$ cat config.mk
export PLATFORM = ihp-sg13g2
export DESIGN_NAME = jk_valve_bank
export DESIGN_NICKNAME = d
export VERILOG_FILES = /design/src/rtl/jk_valve_pkg.sv /design/src/rtl/jk_valve_cell.sv /design/src/rtl/jk_valve_bank.sv
export SDC_FILE = /design/constraint.sdc
export NUM_CORES = 1
export LEC_CHECK = 0
export BUFFER_PORTS_ARGS = -buffer_cell sg13g2_buf_2
export CORE_AREA = 20 20 89 92
export DETAILED_ROUTE_END_ITERATION = 8
export DIE_AREA = 0 0 109 112
export GPL_TIMING_DRIVEN = 1
export PLACE_DENSITY = 0.72
export SYNTH_ARGS = -nofsm -noshare
export SYNTH_HDL_FRONTEND = slang
export SYNTH_SLANG_ARGS = --single-unit
$ cat constraint.sdc
create_clock -name i_clk -period 0.9 [get_ports i_clk]
set_clock_uncertainty 0.2 [all_clocks]
set_input_delay 0.045 -clock i_clk [delete_from_list [all_inputs] [get_ports i_clk]]
set_output_delay 0.045 -clock i_clk [all_outputs]
set_load 0.01 [all_outputs]
$ cat src/rtl/jk_valve_pkg.sv
// jk_valve_pkg: shared constants and helpers for the JK valve bank.
//   JK_* : 2-bit {j,k} operation codes
//   calc_tw : width of the per-channel hold timer for a given hold length
package jk_valve_pkg;

  localparam logic [1:0] JK_HOLD = 2'b00;
  localparam logic [1:0] JK_RST  = 2'b01;
  localparam logic [1:0] JK_SET  = 2'b10;
  localparam logic [1:0] JK_TGL  = 2'b11;

  // Timer must hold values 0..hold; keep at least one bit so the type stays legal.
  function automatic int unsigned calc_tw(input int unsigned hold);
    if (hold == 0) begin
      return 1;
    end
    return $clog2(hold + 1);
  endfunction

endpackage

$ cat src/rtl/jk_valve_cell.sv
// jk_valve_cell: one valve channel -- JK state bit, minimum-hold timer and
// registered rise/fall event pulses.
//   i_clk, i_reset      : clock, asynchronous active-low reset
//   i_en, i_j, i_k      : JK request for this channel
//   i_clr, i_load, i_d  : global clear / parallel load (scalars for this channel)
//   o_q                 : channel state
//   o_rise, o_fall      : one-cycle pulses on 0->1 / 1->0 of o_q
//   o_busy              : hold timer nonzero (JK requests ignored)
module jk_valve_cell
  import jk_valve_pkg::*;
#(
  parameter int unsigned HOLD_CYCLES = 3,
  parameter int unsigned TW          = 2
) (
  input  logic i_clk,
  input  logic i_reset,
  input  logic i_en,
  input  logic i_j,
  input  logic i_k,
  input  logic i_clr,
  input  logic i_load,
  input  logic i_d,
  output logic o_q,
  output logic o_rise,
  output logic o_fall,
  output logic o_busy
);

  logic r_q;
  logic r_rise;
  logic r_fall;
  logic w_jk_q;
  logic w_nq;
  logic w_timer_zero;

  always_comb begin
    w_jk_q = r_q;
    unique case ({i_j, i_k})
      JK_HOLD: w_jk_q = r_q;
      JK_RST:  w_jk_q = 1'b0;
      JK_SET:  w_jk_q = 1'b1;
      JK_TGL:  w_jk_q = ~r_q;
      default: w_jk_q = r_q;
    endcase
  end

  // clr > load > JK; JK only while the channel is not holding.
  always_comb begin
    w_nq = r_q;
    if (i_clr) begin
      w_nq = 1'b0;
    end else if (i_load) begin
      w_nq = i_d;
    end else if (i_en && w_timer_zero) begin
      w_nq = w_jk_q;
    end
  end

  always_ff @(posedge i_clk or negedge i_reset) begin
    if (!i_reset) begin
      r_q    <= 1'b0;
      r_rise <= 1'b0;
      r_fall <= 1'b0;
    end else begin
      r_q    <= w_nq;
      r_rise <= ~r_q & w_nq;
      r_fall <= r_q & ~w_nq;
    end
  end

  generate
    if (HOLD_CYCLES > 0) begin : g_hold
      localparam logic [TW-1:0] HoldLoad = TW'(HOLD_CYCLES);
      logic [TW-1:0] r_timer;
      logic [TW-1:0] w_timer_nxt;

      // Clear is an emergency shut-off and never leaves the channel holding.
      always_comb begin
        w_timer_nxt = r_timer;
        if (i_clr) begin
          w_timer_nxt = '0;
        end else if (w_nq != r_q) begin
          w_timer_nxt = HoldLoad;
        end else if (r_timer != '0) begin
          w_timer_nxt = r_timer - 1'b1;
        end
      end

      always_ff @(posedge i_clk or negedge i_reset) begin
        if (!i_reset) begin
          r_timer <= '0;
        end else begin
          r_timer <= w_timer_nxt;
        end
      end

      assign w_timer_zero = (r_timer == '0);
      assign o_busy       = ~w_timer_zero;
    end else begin : g_nohold
      assign w_timer_zero = 1'b1;
      assign o_busy       = 1'b0;
    end
  endgenerate

  assign o_q    = r_q;
  assign o_rise = r_rise;
  assign o_fall = r_fall;

endmodule

$ cat src/rtl/jk_valve_bank.sv
// jk_valve_bank: WIDTH independent JK valve channels with chatter protection.
//   i_clk, i_reset        : clock, asynchronous active-low reset
//   i_en, i_j, i_k        : per-channel JK enable and inputs
//   i_clr, i_load, i_d    : global synchronous clear / parallel load and data
//   o_q, o_qn             : channel state and its complement
//   o_rise, o_fall        : registered per-channel edge event pulses
//   o_busy                : per-channel hold timer active
module jk_valve_bank
  import jk_valve_pkg::*;
#(
  parameter int unsigned WIDTH       = 4,
  parameter int unsigned HOLD_CYCLES = 3
) (
  input  logic             i_clk,
  input  logic             i_reset,
  input  logic [WIDTH-1:0] i_en,
  input  logic [WIDTH-1:0] i_j,
  input  logic [WIDTH-1:0] i_k,
  input  logic             i_clr,
  input  logic             i_load,
  input  logic [WIDTH-1:0] i_d,
  output logic [WIDTH-1:0] o_q,
  output logic [WIDTH-1:0] o_qn,
  output logic [WIDTH-1:0] o_rise,
  output logic [WIDTH-1:0] o_fall,
  output logic [WIDTH-1:0] o_busy
);

  localparam int unsigned TW = calc_tw(HOLD_CYCLES);

  generate
    for (genvar gi = 0; gi < WIDTH; gi++) begin : g_cell
      jk_valve_cell #(
        .HOLD_CYCLES (HOLD_CYCLES),
        .TW          (TW)
      ) u_cell (
        .i_clk   (i_clk),
        .i_reset (i_reset),
        .i_en    (i_en[gi]),
        .i_j     (i_j[gi]),
        .i_k     (i_k[gi]),
        .i_clr   (i_clr),
        .i_load  (i_load),
        .i_d     (i_d[gi]),
        .o_q     (o_q[gi]),
        .o_rise  (o_rise[gi]),
        .o_fall  (o_fall[gi]),
        .o_busy  (o_busy[gi])
      );
    end
  endgenerate

  assign o_qn = ~o_q;

endmodule

==> summary.txt, run 1 <==
Clock tree
  – Worst-Skew Late Latency: about 0.19 ns
  – Clock transition at path regs: 0.07 ns
  – CTS tree: done
  – # clock sinks: 20
  – Clock buffer count from CTS: 5
  – Clock Path Buffers: 2
  – Clk root buf: buf_2
  – CTS H-tree depth: 2

Synthesis
  – Sequential area share after synthesis: around 45%
  – Synth top area cells: dfrbpq_1 (45%), a21oi_1 (9.7%), buf_1 (5.7%)
  – Cell taking the most area after synthesis: dfrbpq_1
  – Unique cell type count in the Yosys netlist: 27
  – Mapped Area: between 2000 and 2500 um^2
  – Avg Cell Area, Syn: 14.7 um^2
  – Yosys top cell area share: 45.3%
  – Seq cells post-synth: 20
  – Cells after Synth: around 150
  – Post-Syn Nets: 167
  – Synth warnings: 1

Drt
  – WL Metal4: around 230 um
  – Vias/cell: 5.58
  – Routed wire per std cell: about 22 um
  – Routed Antenna Nets: 0
  – WL final: between 5000 and 6000 um
  – DR DRC count: 0
  – Metal2 Wirelength: 3190 um
  – Vias: 1295
  – Pre-Repair DR Iteration Count: 4
  – Drt first-iter violations: 65
  – Routed length on Metal3: 1740 um

Floorplanning
  – Die ar.: 12200 um^2
  – Num rows: 18
  – Initial Util: between 40% and 50%
  – Die X: 109 um
  – Die Y: 112 um
  – CORE AREA: about 4700 um^2
  – I/O pin total: 40
  – Well Taps: 0

Critical path
  – Critical Path AT: about 0.9 ns
  – Kind of critical path: primary input to flop
  – CP max stage cell: dlygate4sd3_1
  – Startpoint types: primary input
  – Critical Path Max Stage Delay: ~0.4 ns
  – Worst reg2reg path startpoint: g_cell[2].u_cell.g_hold.r_timer[0]
  – Buffers and inverters on the worst path: 2
  – Kind of end point of the critical path: flop
  – Register-to-Register Path Depth: 5
  – CP cell instances: buf_2, dlygate4sd3_1, nand2_1, o21ai_1, nand3_1, a21oi_1
  – Crit path required time: 0.77 ns
  – R2R Setup Slk: -0.08 ns
  – CP Max Fanout: 3
  – Capturing point of the worst reg2reg path: g_cell[2].u_cell.g_hold.r_timer[0]
  – Critical path's top delay family: buffers and inverters

Power
  – Power per cell area: 688 nW/um^2
  – Peak VDD IR: roughly 0.0036 V
  – Leak: approximately 0.12 uW

Finish
  – Layout Nets: between 200 and 300
  – ANT cells: 0
  – Most common cell after layout, fill and taps aside: buf_2
  – Commonest cells after routing, fill and taps aside: buf_2 (47), buf_1 (37), a21oi_1 (20)
  – Proportion of layout cells with a drive suffix above 1: between 30% and 40%
  – Final core occ: 68.6%
  – Layout area overhead: 48.4%

Place
  – Port bufs: 39
  – GP Congestion: 0.521
  – Hpwl dp: between 3000 and 4000 um

Run
  – Maxcap violations: 0

STA
  – WHS: -0.183 ns
  – Final period util: 115%
  – Final hold vios: 19
  – Setup slack after layout: -0.134 ns
  – Max Slew Vio Count: 0
  – F_max: 0.968 GHz
  – Max-fanout violation count: 0
  – Rel. slew slack: 93.9%
  – Worst-Margin Slew: 0.153 ns
  – Tmin final: 1.03 ns
  – RSZ-0062 raised after global routing: yes
  – Setup Viol. Count Final: 24

Global routing
  – Congestion Overflow GR: 0
  – Largest net degree at the start of global routing: 9
  – Antenna violations before repair: 0
  – Gr usage total: 5.76%
  – Vias in the first global route: 1204
  – First-pass GRT wire length: 7660 um

Hold path
  – Worst Hold Path Cells: 2
  – Worst hold path class: primary input to flop
  – Min-Delay Startpoint: i_clr
  – Endpoint, Worst Hold: g_cell[1].u_cell.g_hold.r_timer[0]

Outcome
  – Violated checks: negative hold slack, negative setup slack
  – Status: complete, but fails checks
## cell type report
| type | instances | area, um^2 |
|---|---|---|
| clock buffer | 8 | 67.1 |
| fill | 216 | 1460 |
| sequential | 20 | 996 |
| timing repair buffer | 97 | 1060 |
| multi-input combinational | 94 | 954 |
| inverter | 13 | 132 |
## repair_timing
| item | in CTS | in global routing |
|---|---|---|
| setup buffers | 3 | 12 |
| pin swaps | 15 | 14 |
| gates cloned | 0 | 0 |
| hold buffers | 8 | 1 |
| resized for setup | 17 | 29 |
| setup endpoints to repair | 27 | 29 |
| hold endpoints to repair | 25 | 19 |
## cell families (layout without fill, tap and decap cells)
| kind of cell | count (synthesis) | count (layout) | share of synthesized area (%) |
|---|---|---|---|
| muxes | 2 | 2 | 1.68 |
| buffers and inverters | 33 | 118 | 12.3 |
| and+or+nand+nor | 54 | 54 | 23.8 |
| xor gates and xnor gates | 1 | 1 | 0.672 |
| AOI/OAI and AO/OA | 37 | 37 | 16.3 |
| DFF | 20 | 20 | 45.3 |
## synth_stat cells
| master | number |
|---|---|
| inv_2 | 1 |
| or2_1 | 3 |
| nand2b_1 | 4 |
| and4_1 | 1 |
| a21o_1 | 3 |
| buf_1 | 17 |
| nor3_1 | 6 |
| and2_1 | 1 |
| dfrbpq_1 | 20 |
| nand4_1 | 7 |
| nor2_1 | 4 |
| inv_4 | 3 |
| nand3b_1 | 3 |
| nor2b_1 | 6 |
| mux2_1 | 2 |
| buf_8 | 1 |
| xor2_1 | 1 |
| inv_1 | 9 |
| nand2_2 | 3 |
| o21ai_1 | 10 |
| a21oi_1 | 23 |
| nand2_1 | 8 |
| nand3_1 | 3 |
| nor2_2 | 4 |
| buf_4 | 2 |
| and3_1 | 1 |
| a221oi_1 | 1 |
## sequential cells by signal, indices dropped and copies added, names as in the netlist
signal                        count
g_cell.u_cell.g_hold.r_timer      8
g_cell.u_cell.o_fall              4
g_cell.u_cell.o_q                 4
g_cell.u_cell.o_rise              4
## per-stage QoR
| stage | setup WS (ns) | instances | setup TNS, ns | power (uW) | area (um^2) |
|---|---|---|---|---|---|
| 2_1_floorplan | 0.00000233 | 147 | 0 | 1540 | 2170 |
| 3_3_place_gp | -0.0262 | 202 | -0.107 | 1710 | 2640 |
| 3_5_place_dp | -0.0476 | 202 | -0.361 | 1730 | 2640 |
| 4_1_cts | -0.0672 | 221 | -0.769 | 2110 | 2920 |
| 5_1_grt | -0.163 | 232 | -2.30 | 2300 | 3210 |
| 6_report | -0.134 | 232 | -1.02 | 2210 | 3210 |
## power breakdown
part	switching [uW]	internal, uW
clock network	200	148
registers	28.7	1290
logic	249	290
## metal layers
layer / GRT usage (%) / part of all wire [%]
Metal5: 0 / 0
Metal4: 0 / 4.5
Metal3: 6.97 / 34
Metal2: 17.7 / 62
## worst max-delay path by stage
stage	from	slack, ns	cells past startpoint	endpoint
after global placement	g_cell[0].u_cell.g_hold.r_timer[0]	-0.03	4	g_cell[0].u_cell.o_q
after CTS	g_cell[2].u_cell.g_hold.r_timer[0]	-0.07	5	g_cell[2].u_cell.g_hold.r_timer[0]
after detailed placement	g_cell[2].u_cell.g_hold.r_timer[1]	-0.05	5	g_cell[2].u_cell.g_hold.r_timer[0]
final	i_k[2]	-0.13	6	g_cell[2].u_cell.g_hold.r_timer[0]
after floorplan	g_cell[0].u_cell.g_hold.r_timer[0]	0.000002	4	g_cell[0].u_cell.o_q
after global routing	i_k[2]	-0.16	6	g_cell[2].u_cell.g_hold.r_timer[1]
Power figures use the tool's default switching activity.
==> run 2: changes to the inputs <==
--- a/config.mk
+++ b/config.mk
@@ -6,9 +6,11 @@
 export NUM_CORES = 1
 export LEC_CHECK = 0
 export BUFFER_PORTS_ARGS = -buffer_cell sg13g2_buf_2
-export CORE_AREA = 20 20 89 92
+export CELL_PAD_IN_SITES_DETAIL_PLACEMENT = 1
+export CELL_PAD_IN_SITES_GLOBAL_PLACEMENT = 1
+export CORE_AREA = 20 20 114 89
 export DETAILED_ROUTE_END_ITERATION = 8
-export DIE_AREA = 0 0 109 112
+export DIE_AREA = 0 0 134 109
 export GPL_TIMING_DRIVEN = 1
 export PLACE_DENSITY = 0.72
 export SYNTH_ARGS = -nofsm -noshare
==> summary.txt, run 2 (synthesized netlist as in run 1, its figures left out) <==
Outcome
  – Status: complete, but fails checks
  – Violated checks: negative hold slack, negative setup slack

Global routing
  – Congestion Overflow GR: 0 (unchanged)
  – Largest net degree at the start of global routing: 9 (unchanged)
  – Vias in the first global route: 1376 (+14%)
  – Gr usage total: 5.30% (-0.46 points)
  – First-pass GRT wire length: 8700 um (+14%)
  – Antenna violations before repair: 0 (unchanged)

Drt
  – Pre-Repair DR Iteration Count: 4 (unchanged)
  – WL Metal4: 102 um (-56%)
  – Routed length on Metal3: 2270 um (+30%)
  – Vias: 1322 (+2.1%)
  – Drt first-iter violations: 34 (-48%)
  – DR DRC count: 0 (unchanged)
  – Metal2 Wirelength: 3470 um (+8.9%)
  – Routed wire per std cell: 23.9 um (+7.5%)
  – Vias/cell: 5.42 (-2.9%)
  – WL final: 5840 um (+13%)
  – Routed Antenna Nets: 0 (unchanged)

STA
  – Rel. slew slack: 94.9% (+0.98 points)
  – WHS: -0.136 ns (+0.0470 ns)
  – RSZ-0062 raised after global routing: yes
  – Final period util: 118% (+3.3 points)
  – Final hold vios: 18 (-1)
  – Setup Viol. Count Final: 22 (-8.3%)
  – TNS Setup: -1.43 ns (-0.411 ns)
  – Max-fanout violation count: 0 (unchanged)
  – Setup slack after layout: -0.163 ns (-0.0297 ns)
  – Max Slew Vio Count: 0 (unchanged)
  – F_max: 0.940 GHz (-2.8%)
  – Worst-Margin Slew: 0.128 ns (-0.0246 ns)
  – Tmin final: 1.06 ns (+0.0297 ns)

Power
  – Leak: 0.168 uW (+39%)
  – Final Power: 2350 uW (+6.6%)
  – Power per cell area: 705 nW/um^2 (+2.5%)
  – Peak VDD IR: 0.00543 V (+50%)

Finish
  – ANT cells: 0 (unchanged)
  – Max FFs per register: 8 (unchanged)
  – Commonest cells after routing, fill and taps aside: buf_1 (45), buf_2 (42), a21oi_1 (20)
  – Non-filler instance count after layout: 244 (+5.2%)
  – Proportion of layout cells with a drive suffix above 1: 36.9% (-1.9 points)
  – Layout Nets: 263 (+4.8%)
  – Most common cell after layout, fill and taps aside: buf_1
  – Layout area overhead: 54.4%
  – Biggest register: g_cell.u_cell.g_hold.r_timer

Clock tree
  – Worst-Skew Late Latency: 0.19 ns (about the same)
  – CTS tree: done
  – # clock sinks: 20 (unchanged)
  – Clk root buf: buf_4
  – Clock Path Buffers: 2 (unchanged)
  – Clock buffer count from CTS: 5 (unchanged)
  – Clock transition at path regs: 0.04 ns (-0.03 ns)
  – CTS H-tree depth: 2 (unchanged)

Place
  – Port bufs: 39 (unchanged)
  – Post-Place Cells: 206 (+2.0%)
  – GP Congestion: 0.536 (+2.8%)
  – Hpwl dp: 4130 um (+12%)

Critical path
  – Startpoint types: primary input
  – CP Max Fanout: 3 (unchanged)
  – Kind of critical path: primary input to flop
  – Kind of end point of the critical path: flop
  – Critical Path AT: 0.93 ns (+0.03 ns)
  – Crit path required time: 0.77 ns (about the same)

Floorplanning
  – Die Y: 109 um (-2.7%)
  – I/O pin total: 40 (unchanged)
  – Well Taps: 0 (unchanged)
  – Num rows: 17 (-1)
  – Die X: 134 um (+23%)
  – Initial Util: 35.9% (-10 points)
  – Die ar.: 14600 um^2 (+20%)
  – CORE AREA: 6010 um^2 (+29%)

Hold path
  – Worst hold path class: primary input to flop

Run
  – Maxcap violations: 0 (unchanged)
-- run 2: cell type report --
cell class                      instances  area, um^2
Fill cell                             430        2680
Timing Repair Buffer                  109        1180
Sequential cell                        20         996
Multi-Input combinational cell         94         947
Inverter                               13         122
Clock buffer                            8        94.3
-- run 2: final timing paths --
kind	startpoint	end	slack, ns	cells past startpoint
min in group asynchronous	i_reset	g_cell[3].u_cell.o_q	0.25	2
worst max register to register	g_cell[3].u_cell.g_hold.r_timer[0]	g_cell[3].u_cell.o_q	-0.14	6
worst max-delay path	i_en[2]	g_cell[2].u_cell.g_hold.r_timer[1]	-0.16	6
worst min-delay path	i_load	g_cell[1].u_cell.o_q	-0.14	3
worst min register to register	g_cell[3].u_cell.o_q	g_cell[3].u_cell.o_rise	0.18	2
max in group asynchronous	i_reset	g_cell[1].u_cell.o_fall	0.06	3
-- run 2: repair_timing --
item / 4_1_cts / 5_1_grt
setup buffers: 14 / 7
hold endpoints to repair: 25 / 15
hold buffers: 9 / 5
endpoints found under the setup margin: 26 / 30
pin swaps: 15 / 18
gates cloned: 0 / 0
resized for setup: 22 / 21
-- run 2: layer usage --
layer | track usage [%] | up-vias | part of all wire, %
Metal1 | - | 698 | -
Metal2 | 14.2 | 604 | 59
Metal3 | 7.74 | 20 | 39
Metal4 | 0 | 0 | 1.7
Metal5 | 0 | - | 0
-- run 2: worst max-delay path, stage by stage --
cell,delay (ns)
buf_2,0.06
dlygate4sd3_1,0.42
nand2_2,0.10
o21ai_1,0.11
nand3_1,0.12
a21oi_1,0.08
-- run 2: power breakdown --
group / internal, uW / switching [uW] / total (uW)
clock network: 242 / 216 / 458
logic: 307 / 262 / 569
registers: 1300 / 28.6 / 1330
-- run 2: metrics by stage --
| step | utilization, % | worst slack [ns] | cell area [um^2] | hold slack (ns) |
|---|---|---|---|---|
| 6_report | 55.5 | -0.163 | 3340 | -0.136 |
| 3_3_place_gp | 44.4 | -0.0421 | 2670 | 0.0236 |
| 5_1_grt | 55.5 | -0.191 | 3340 | -0.127 |
| 2_1_floorplan | - | 0.00000233 | 2170 | -0.0580 |
| 4_1_cts | 51.9 | -0.0771 | 3120 | -0.173 |
| 3_5_place_dp | 44.4 | -0.0569 | 2670 | 0.0300 |
==> run 3: changes to the inputs <==
--- a/config.mk
+++ b/config.mk
@@ -8,11 +8,13 @@
 export BUFFER_PORTS_ARGS = -buffer_cell sg13g2_buf_2
 export CELL_PAD_IN_SITES_DETAIL_PLACEMENT = 1
 export CELL_PAD_IN_SITES_GLOBAL_PLACEMENT = 1
-export CORE_AREA = 20 20 114 89
+export CORE_AREA = 20 20 99 102
+export CTS_BUF_LIST = sg13g2_buf_16
 export DETAILED_ROUTE_END_ITERATION = 8
-export DIE_AREA = 0 0 134 109
+export DIE_AREA = 0 0 119 122
 export GPL_TIMING_DRIVEN = 1
-export PLACE_DENSITY = 0.72
+export PLACE_DENSITY = 0.71
+export RECOVER_POWER = 50
 export SYNTH_ARGS = -nofsm -noshare
 export SYNTH_HDL_FRONTEND = slang
 export SYNTH_SLANG_ARGS = --single-unit
==> summary.txt, run 3 (synthesized netlist as in run 1, its figures left out) <==
Outcome
  – Status: complete, but fails checks
  – Violated checks: negative hold slack, negative setup slack

Finish
  – Proportion of layout cells with a drive suffix above 1: 34.9% (-2.0 points)
  – Max FFs per register: 8 (unchanged)
  – ANT cells: 0 (unchanged)
  – Non-filler instance count after layout: 232 (-4.9%)
  – Layout area overhead: 47.1%
  – Fillers: 436 (+1.4%)
  – Layout Nets: 251 (-4.6%)
  – Commonest cells after routing, fill and taps aside: buf_2 (46), buf_1 (42), a21oi_1 (18)
  – Biggest register: g_cell.u_cell.g_hold.r_timer
  – Most common cell after layout, fill and taps aside: buf_2

Place
  – Port bufs: 39 (unchanged)
  – Post-Place Cells: 203 (-1.5%)
  – Hpwl dp: 4110 um (-0.45%)
  – GP Congestion: 0.534 (-0.26%)

Critical path
  – Crit path required time: 0.68 ns (-0.09 ns)
  – Critical Path AT: 0.76 ns (-0.17 ns)
  – Kind of critical path: flop to flop
  – CP Max Fanout: 3 (unchanged)
  – Kind of end point of the critical path: flop
  – Startpoint types: flop

Floorplanning
  – Die X: 119 um (-11%)
  – I/O pin total: 40 (unchanged)
  – Initial Util: 36.3% (+0.38 points)
  – Well Taps: 0 (unchanged)
  – Die Y: 122 um (+12%)
  – Num rows: 20 (+3)
  – CORE AREA: 5950 um^2 (-1.1%)
  – Die ar.: 14500 um^2 (-0.60%)

Power
  – Leak: 0.169 uW (+1.1%)
  – Final Power: 2920 uW (+24%)
  – Power per cell area: 918 nW/um^2 (+30%)
  – Peak VDD IR: 0.00903 V (+66%)

Global routing
  – Antenna violations before repair: 0 (unchanged)
  – First-pass GRT wire length: 8340 um (-4.1%)
  – Congestion Overflow GR: 0 (unchanged)
  – Vias in the first global route: 1350 (-1.9%)
  – Largest net degree at the start of global routing: 9 (unchanged)
  – Gr usage total: 5.32% (+0.017 points)

STA
  – Final period util: 109% (-9.3 points)
  – WHS: -0.0733 ns (+0.0626 ns)
  – Worst-Margin Slew: 0.198 ns (+0.0705 ns)
  – Setup Viol. Count Final: 18 (-18%)
  – Final hold vios: 7 (-11)
  – Max Slew Vio Count: 0 (unchanged)
  – Tmin final: 0.979 ns (-0.0838 ns)
  – Rel. slew slack: 92.1% (-2.8 points)
  – Setup slack after layout: -0.0794 ns (+0.0838 ns)
  – F_max: 1.02 GHz (+8.6%)
  – Max-fanout violation count: 0 (unchanged)
  – RSZ-0062 raised after global routing: yes

Drt
  – Pre-Repair DR Iteration Count: 4 (unchanged)
  – DR DRC count: 0 (unchanged)
  – Vias: 1272 (-3.8%)
  – Vias/cell: 5.48 (+1.2%)
  – WL final: 5480 um (-6.1%)
  – Drt first-iter violations: 53 (+56%)
  – Routed Antenna Nets: 0 (unchanged)
  – Routed wire per std cell: 23.6 um (-1.2%)

Hold path
  – Worst hold path class: primary input to flop

Clock tree
  – # clock sinks: 20 (unchanged)
  – Clk root buf: buf_16
  – Clock Path Buffers: 2 (unchanged)
  – Hold-fix buffers, CTS: 9 (unchanged)
  – Clock buffer count from CTS: 5 (unchanged)
  – CTS tree: done
  – Clock transition at path regs: 0.02 ns (-0.02 ns)
  – Worst-Skew Late Latency: 0.13 ns (-0.06 ns)
  – CTS H-tree depth: 2 (unchanged)

Run
  – Maxcap violations: 0 (unchanged)
[run 3: final timing paths]
kind / start / end / slack, ns / cells past startpoint
min in group asynchronous: i_reset / g_cell[1].u_cell.g_hold.r_timer[1] / 0.14 / 2
setup reg to reg: g_cell[0].u_cell.g_hold.r_timer[1] / g_cell[0].u_cell.o_q / -0.08 / 4
setup / recovery: g_cell[0].u_cell.g_hold.r_timer[1] / g_cell[0].u_cell.o_q / -0.08 / 4
hold / removal: i_en[3] / g_cell[3].u_cell.o_fall / -0.07 / 3
max in group asynchronous: i_reset / g_cell[2].u_cell.g_hold.r_timer[1] / 0.05 / 2
hold reg to reg: g_cell[2].u_cell.o_q / g_cell[2].u_cell.o_rise / 0.17 / 2
[run 3: layout make-up]
type                    count  area, um^2  area share [%]
flip-flops and latches     20         992            31.2
multi-input cells          94         980            30.8
repair buffers             97         873            27.5
clock buffers               5         227            7.13
inverters                  13        90.7            2.85
clock inverters             3        16.3           0.514
[run 3: power by group]
group          switching (uW)  total (uW)  internal [uW]
Clock                     299        1120            818
Sequential               27.2        1330           1300
Combinational             241         476            234
Total                     567        2920           2350
[run 3: stage by stage]
| step | cell area (um^2) | util [%] | worst slack, ns | TNS (ns) | hold slack, ns |
|---|---|---|---|---|---|
| after floorplan | 2170 | - | 0.00000233 | 0 | -0.0580 |
| after global placement | 2640 | 44.4 | -0.0309 | -0.167 | 0.0437 |
| after detailed placement | 2640 | 44.4 | -0.0788 | -0.534 | 0.0425 |
| after CTS | 3110 | 52.2 | -0.0551 | -0.510 | -0.0760 |
| after global routing | 3180 | 53.4 | -0.119 | -1.67 | -0.0640 |
| final | 3180 | 53.4 | -0.0794 | -0.622 | -0.0733 |
[run 3: per-layer routing]
layer	GRT usage [%]	vias to the layer above	routed length [um]	part of all wire, %
Metal1	-	676	-	-
Metal3	8.07	17	2340	43
Metal5	0	-	0	0
Metal4	0	0	112	2.0
Metal2	14.1	579	3030	55
[run 3: what timing repair did]
action                                  4_1_cts  5_1_grt
hold endpoints to repair                     16        5
gates resized for setup                       6       18
pin swaps                                    16       14
endpoints found under the setup margin       20       24
setup buffers                                 8        5
[run 3: critical path, stage by stage (launching register included)]
cell and delay [ns]:
dfrbpq_2 0.18, nor2_2 0.08, and3_1 0.15, o21ai_1 0.07, a221oi_1 0.15
